[config.mk]
export PLATFORM = asap7
export DESIGN_NAME = div32_seq
export DESIGN_NICKNAME = d
export VERILOG_FILES = /design/src/rtl/div32_seq.sv
export SDC_FILE = /design/constraint.sdc
export NUM_CORES = 1
export LEC_CHECK = 0
export BUFFER_PORTS_ARGS = -buffer_cell BUFx2_ASAP7_75t_R
export CORE_MARGIN = 1.5
export CORE_UTILIZATION = 45
export CORNER = BC
export CTS_CLUSTER_DIAMETER = 15
export DETAILED_ROUTE_END_ITERATION = 8
export GPL_ROUTABILITY_DRIVEN = 0
export GPL_TIMING_DRIVEN = 1
export PLACE_DENSITY = 0.76
export SYNTH_ARGS = -nofsm -noshare
export SYNTH_HDL_FRONTEND = slang
export SYNTH_SLANG_ARGS = --single-unit
[constraint.sdc]
# times in ps, capacitances in fF
create_clock -name i_clk -period 895 [get_ports i_clk]
set_input_delay 89.5 -clock i_clk [delete_from_list [all_inputs] [get_ports i_clk]]
set_output_delay 89.5 -clock i_clk [all_outputs]
set_load 1 [all_outputs]
[src/rtl/div32_seq.sv]
// div32_seq: iterative restoring divider (signed DIV / unsigned DIVU), one quotient bit per cycle.
// Latency: START accepted in cycle 0 -> DONE pulse in cycle WIDTH+2 (cycle 2 for B==0 when
//   DIV_FAST_ZERO_EN is defined). Backpressure: none; START is only sampled in IDLE, never queued.
// Ports: i_clk, i_rst_n (async active-low), i_start, i_signed, i_a (dividend), i_b (divisor)
//   -> o_busy (RUN..FIX), o_done (1-cycle pulse), o_q, o_r, o_dz (held until next accepted START).
// Optional build macro: DIV_FAST_ZERO_EN -- divide-by-zero skips the RUN iterations.
module div32_seq #(
  parameter int WIDTH = 32
) (
  input  logic             i_clk,
  input  logic             i_rst_n,
  input  logic             i_start,
  input  logic             i_signed,
  input  logic [WIDTH-1:0] i_a,
  input  logic [WIDTH-1:0] i_b,
  output logic             o_busy,
  output logic             o_done,
  output logic [WIDTH-1:0] o_q,
  output logic [WIDTH-1:0] o_r,
  output logic             o_dz
);

  localparam int CW = $clog2(WIDTH + 1);

  typedef enum logic [1:0] {S_IDLE, S_RUN, S_FIX, S_DONE} state_t;

  state_t           r_state;
  logic [CW-1:0]    r_cnt;
  logic [WIDTH-1:0] r_rem;    // partial remainder, always < divisor between steps
  logic [WIDTH-1:0] r_dvd;    // dividend bits shift out the top, quotient bits shift in
  logic [WIDTH-1:0] r_dvs;    // |B|; 0x8000_0000 stays as an unsigned magnitude
  logic [WIDTH-1:0] r_a;      // original dividend, returned as remainder on divide-by-zero
  logic             r_qneg;
  logic             r_rneg;
  logic             r_bz;
  logic             r_busy;
  logic             r_done;
  logic [WIDTH-1:0] r_q;
  logic [WIDTH-1:0] r_r;
  logic             r_dz;

  logic [WIDTH-1:0] w_a_abs;
  logic [WIDTH-1:0] w_b_abs;
  logic             w_b_zero;
  logic [WIDTH:0]   w_rem_sh;
  logic [WIDTH:0]   w_diff;
  logic             w_ge;
  logic [WIDTH-1:0] w_q_fix;
  logic [WIDTH-1:0] w_r_fix;

  assign w_a_abs  = (i_signed && i_a[WIDTH-1]) ? -i_a : i_a;
  assign w_b_abs  = (i_signed && i_b[WIDTH-1]) ? -i_b : i_b;
  assign w_b_zero = (i_b == '0);

  // The WIDTH+1-bit shifted remainder is below 2*divisor, so the sign bit of the
  // WIDTH+1-bit difference is an exact "remainder >= divisor" test.
  assign w_rem_sh = {r_rem, r_dvd[WIDTH-1]};
  assign w_diff   = w_rem_sh - {1'b0, r_dvs};
  assign w_ge     = ~w_diff[WIDTH];

  assign w_q_fix  = r_qneg ? -r_dvd : r_dvd;
  assign w_r_fix  = r_rneg ? -r_rem : r_rem;

  always_ff @(posedge i_clk or negedge i_rst_n) begin
    if (!i_rst_n) begin
      r_state <= S_IDLE;
      r_cnt   <= '0;
      r_rem   <= '0;
      r_dvd   <= '0;
      r_dvs   <= '0;
      r_a     <= '0;
      r_qneg  <= 1'b0;
      r_rneg  <= 1'b0;
      r_bz    <= 1'b0;
      r_busy  <= 1'b0;
      r_done  <= 1'b0;
      r_q     <= '0;
      r_r     <= '0;
      r_dz    <= 1'b0;
    end else begin
      case (r_state)
        S_IDLE: begin
          r_done <= 1'b0;
          if (i_start) begin
            r_a    <= i_a;
            r_dvd  <= w_a_abs;
            r_dvs  <= w_b_abs;
            r_qneg <= i_signed & (i_a[WIDTH-1] ^ i_b[WIDTH-1]);
            r_rneg <= i_signed & i_a[WIDTH-1];
            r_bz   <= w_b_zero;
            r_rem  <= '0;
            r_cnt  <= CW'(WIDTH);
            r_q    <= '0;
            r_r    <= '0;
            r_dz   <= 1'b0;
            r_busy <= 1'b1;
`ifdef DIV_FAST_ZERO_EN
            r_state <= w_b_zero ? S_FIX : S_RUN;
`else
            r_state <= S_RUN;
`endif
          end
        end
        S_RUN: begin
          r_rem <= w_ge ? w_diff[WIDTH-1:0] : w_rem_sh[WIDTH-1:0];
          r_dvd <= {r_dvd[WIDTH-2:0], w_ge};
          r_cnt <= r_cnt - 1'b1;
          if (r_cnt == CW'(1)) begin
            r_state <= S_FIX;
          end
        end
        S_FIX: begin
          // Divide-by-zero overrides the iterated result in both builds.
          if (r_bz) begin
            r_q  <= '1;
            r_r  <= r_a;
            r_dz <= 1'b1;
          end else begin
            r_q  <= w_q_fix;
            r_r  <= w_r_fix;
            r_dz <= 1'b0;
          end
          r_busy  <= 1'b0;
          r_done  <= 1'b1;
          r_state <= S_DONE;
        end
        S_DONE: begin
          r_done  <= 1'b0;
          r_state <= S_IDLE;
        end
        default: begin
          r_busy  <= 1'b0;
          r_done  <= 1'b0;
          r_state <= S_IDLE;
        end
      endcase
    end
  end

  assign o_busy = r_busy;
  assign o_done = r_done;
  assign o_q    = r_q;
  assign o_r    = r_r;
  assign o_dz   = r_dz;

endmodule

# ---- After elaboration in Yosys (flattened, before gate mapping)
# Index checks and enable logic that the tools add are counted.
dict set report classes {
  n_eq_ne 6
  reduce_logical 12
  n_mux 24
  bitwise_logic 4
  add_sub_neg 6
}
# operator n
set ops {}
lappend ops {{32-bit two-way mux} 9}
lappend ops {{32-bit one-hot mux with 2 select lines} 4}
lappend ops {{32-bit negator} 4}
lappend ops {{33-bit by 32-bit subtractor with 33-bit output} 1}
lappend ops {{32-bit zero test} 1}
lappend ops {{6-bit one-hot mux with 2 select lines} 1}
lappend ops {{2-bit one-hot mux with 4 select lines} 1}
lappend ops {{2-bit AND reduction} 4}
lappend ops {{6-bit by 1-bit equality test with 1-bit output (second input constant)} 1}
lappend ops {{6-bit two-way mux} 1}
lappend ops {{1-bit one-hot mux with 2 select lines} 3}
lappend ops {{2-bit nonzero test} 3}
lappend ops {{6-bit by 1-bit subtractor with 6-bit output (second input constant)} 1}
lappend ops {{2-bit equality test (second input constant)} 2}
lappend ops {{2-bit two-way mux} 2}
lappend ops {{2-bit inequality test (second input constant)} 2}
lappend ops {{1-bit two-way mux} 3}
lappend ops {{1-bit bitwise AND} 2}
lappend ops {{2-bit by 1-bit equality test with 1-bit output (second input constant)} 1}
lappend ops {{1-bit logical AND} 2}
lappend ops {{2-bit zero test} 1}
lappend ops {{2-bit OR reduction} 1}
lappend ops {{1-bit NOT} 1}
lappend ops {{1-bit bitwise XOR} 1}
dict set report totals {
  output_inout_bits 67
  ff_bits 206
  in_bits 68
}

# ---- Logic depth before layout (Yosys ltp)
dict set report depth {
  ltp_word 4
  mapped_depth 14
}

# ---- Worst setup path after synthesis
# OpenSTA, ideal clock, no wires.
dict set report synth_timing {
  path_kind {in2reg}
  from {input i_b[4]}
  to {register r_dvs[30]}
  setup_ps 14.7
  required_ps 880.3
  arrival_time_ps 394.8
  slack_ps 485.5
  path_stages 10
  path_cell_list {OR5x1 -> OR5x1 -> OR5x1 -> OR3x2 -> OR4x1 -> OR4x1 -> OR3x2 -> OA21x2 -> XOR2x2 -> OA21x2}
}
dict set report synth_via {
  elab_chain_cells 2
}
# element line_no
set synth_lines {}
lappend synth_lines {{from (decl)} 15} ;# input logic [WIDTH-1:0] i_b,
lappend synth_lines {{32-bit negator} 52} ;# assign w_b_abs = (i_signed && i_b[WIDTH-1]) ? -i_b : i_b;
lappend synth_lines {{32-bit two-way mux} 52}
lappend synth_lines {{to (signal assigned)} 87} ;# r_dvs <= w_b_abs;
lappend synth_lines {{to (decl)} 31} ;# logic [WIDTH-1:0] r_dvs;
# No other way between the ends.
# A chain may end at the register's enable or synchronous reset.

# ---- Final worst setup path
dict set report layout_timing {
  from {register r_rem[0]}
  to {register r_rem[14]}
}
dict set report layout_via {
  elab_chain_cells 3
}
# element line_no
set layout_lines {}
lappend layout_lines {{from (decl)} 29} ;# logic [WIDTH-1:0] r_rem;
lappend layout_lines {{from (signal assigned)} 105} ;# r_rem <= w_ge ? w_diff[WIDTH-1:0] : w_rem_sh[WIDTH-1:0];
lappend layout_lines {{33-bit by 32-bit subtractor with 33-bit output} 58} ;# assign w_diff = w_rem_sh - {1'b0, r_dvs};
lappend layout_lines {{32-bit two-way mux} 105}
lappend layout_lines {{32-bit one-hot mux with 2 select lines} 81} ;# case (r_state)
# No other way between the ends.

==> flow_summary.json <==
{
  "clock_skew_ps": 8.07,
  "avgSynthCellArea_um2": 0.138,
  "dp_hpwl_um": 3560,
  "start_util_pct": 45.9,
  "slew_headroom_pct": -18.6,
  "drt_pass1_iterations": 4,
  "cts_tree": "done",
  "grt_pass1_vias": 13500,
  "core_um2": 462,
  "worstSetupEndpointType": "register",
  "postSynthCellCount": 1531,
  "placementRows": 79,
  "synth_seq_cells": 206,
  "wl_m2_um": 1780,
  "p_per_area_nw_per_um2": 10700,
  "numPortBuffers": 134,
  "wl_m3_um": 2310,
  "numCtsBuffers": 14,
  "leakagePower_nw": 127,
  "dieArea_um2": 610,
  "yosysSeqAreaShare_pct": 36.9,
  "multi_input_area_um2": 120,
  "diodes": 0,
  "hold_ws_ps": 37.9,
  "status": "finished, violations left",
  "pin_count": 135,
  "arrival_ps": 486,
  "placed_area_um2": 229,
  "hold_path.class": "register to register",
  "clockBufferDepth": 3,
  "syn-cell-area_um2": 212,
  "cts_resized": 0,
  "yosysUniqueCellTypes": 36,
  "worst_pin_slew_ps": 379,
  "yosysWarnings": 1,
  "wl_per_cell_um": 2.44,
  "cp.required_ps": 949,
  "path_clk_slew_ps": 14,
  "die_w_um": 24.7,
  "max_freq_ghz": 2.31,
  "finalHoldViolCount": 0,
  "pre_cts_slack_ps": 455,
  "h-tree-depth": 1,
  "rsz0062_at_grt": "no",
  "vias": 15400,
  "violations": "max-slew violations",
  "crit_path_start_kind": "register",
  "drv_slew": 61,
  "p_total_mw": 2.50,
  "drc": 0,
  "final_area_um2": 235,
  "critical_path_class": "register to register",
  "clock_latency_ps": 66,
  "grt_max_degree": 135,
  "numClockSinks": 206,
  "vdd_drop_max_uv": 3810,
  "grt_pass1_wl_um": 7360,
  "areaGrowthSynthToFinish_pct": 10.7,
  "via_per_inst": 7.87,
  "overflow": 0,
  "postCtsSetupRepairBufs": 0,
  "setup-tns-final_ps": 0,
  "routed_wirelength_um": 4780,
  "die-height_um": 24.7,
  "layout.nets": 1861,
  "route.m4.wl_um": 522,
  "crit_fanout": 51,
  "grt_usage_pct": 9.12,
  "setup_violations": 0,
  "fin_crit_ps": 432,
  "drt-initial-drc-count": 466,
  "cts_hold_buf": 0,
  "seqCellArea_um2": 78.1,
  "finalCritPeriodShare_pct": 48.3,
  "top_layer_used": "M6",
  "maxCapViolations": 0,
  "fillers": 2311,
  "cts_root_buffer": "BUFx8",
  "worst_slack_ps": 463,
  "ant_nets": 0,
  "drive_gt1_share_pct": 34.4
}
==> registers in the layout, summed over array words and instances (netlist names), 2 cells and up <==
register / cells
o_q: 32
o_r: 32
r_a: 32
r_dvd: 32
r_dvs: 32
r_rem: 32
r_cnt: 6
r_state: 2
==> path summary, 6_finish.rpt <==
path / startpoint / endpoint / slack (ps) / cells past startpoint
setup / recovery: r_rem[0] / r_rem[14] / 463 / 12
hold / removal: o_q[6] / o_q[6] / 38 / 1
setup reg to reg: r_rem[0] / r_rem[14] / 463 / 12
hold reg to reg: o_q[6] / o_q[6] / 38 / 1
max in group asynchronous: i_rst_n / o_r[18] / 679 / 2
min in group asynchronous: i_rst_n / o_busy / 45 / 1
==> area by class of cell <==
cell class / instances / area share (%)
Sequential cell: 206 / 33.3
Timing Repair Buffer: 139 / 4.39
Tie cell: 206 / 3.84
Clock inverter: 3 / 0.336
Tap cell: 158 / 1.96
Multi-Input combinational cell: 1080 / 51.2
Clock buffer: 21 / 2.23
Inverter: 145 / 2.70
==> cell usage after synthesis (all sizes together) <==
| cell type | instances | area, µm² |
|---|---|---|
| OAI22 | 24 | 3.50 |
| AOI221 | 1 | 0.204 |
| OA211 | 17 | 1.98 |
| DFFASRHQN | 206 | 78.1 |
| OA21 | 89 | 9.08 |
| MAJ | 15 | 1.97 |
| FA | 1 | 0.204 |
| AND4 | 14 | 1.43 |
| AO32 | 35 | 4.08 |
| OR4 | 8 | 0.816 |
| AND3 | 47 | 4.11 |
| OAI21 | 83 | 9.68 |
| NAND3 | 1 | 0.160 |
| OA222 | 17 | 2.97 |
| OR2 | 36 | 3.15 |
| OA22 | 3 | 0.437 |
| AO21 | 201 | 17.6 |
| OR3 | 58 | 5.10 |
| AO211 | 2 | 0.467 |
| XNOR2 | 148 | 23.7 |
| AOI21 | 12 | 1.40 |
| AO22 | 7 | 0.919 |
| XOR2 | 25 | 4.01 |
| INV | 145 | 6.34 |
| NAND2 | 62 | 5.42 |
| BUF | 99 | 7.22 |
| AOI211 | 6 | 1.05 |
| TIEHI | 1 | 0.0437 |
| AO221 | 12 | 1.75 |
| AO31 | 5 | 1.17 |
| NOR2 | 44 | 3.85 |
| AND5 | 6 | 0.700 |
| OA31 | 1 | 0.219 |
| OR5 | 7 | 0.816 |
| AND2 | 93 | 8.14 |
==> per-stage QoR <==
stage	util, %	std cells
after CTS	50.8	1958
after floorplan	-	1736
after detailed placement	49.5	1934
after global placement	49.5	1934
after global routing	50.8	1958
final	50.8	1958
==> report_power, final <==
group | internal [mW] | switching (mW)
clock network | 0.164 | 0.135
registers | 0.527 | 0.228
logic | 0.824 | 0.625
total | 1.52 | 0.988
==> worst max-delay path, stage by stage (launching register included) <==
cell and delay [ps]:
DFFASRHQNx1 64, INVx1 30, FAx1 29, INVx1 12, MAJx2 23, AO221x1 27
AO31x2 21, AO31x2 18, AO21x1 21, AO21x1 21, XNOR2x2 74, OR3x1 39
AO32x1 22
==> metal layers <==
metal  vias up  global-route usage, %
M2        8712                   22.4
M1        5599                      -
M3         983                   18.0
M4         118                   2.08
M7           -                      0
M5           6                   2.22
M6           0                      0
==> kinds of logic after synthesis <==
kind of cell               Yosys count  share of synthesized area, %
AOI/OAI and AO/OA                  515                          26.7
xor gates and xnor gates           173                          13.1
adders and majority gates           16                          1.03
buffers and inverters              244                          6.40
DFF                                206                          36.9
other                                1                        0.0207
and+or+nand+nor                    376                          15.9
==> cell usage in the layout (no fill, tap or decap), drive strengths merged, types with 44 or more instances in the layout <==
cell type / instances
AND3: 47
AO21: 201
NAND2: 62
TIEHI: 206
XNOR2: 148
NOR2: 44
AND2: 93
OR3: 58
OA21: 89
DFFASRHQN: 206
OAI21: 83
INV: 146
BUF: 160
Power figures use the tool's default switching activity.
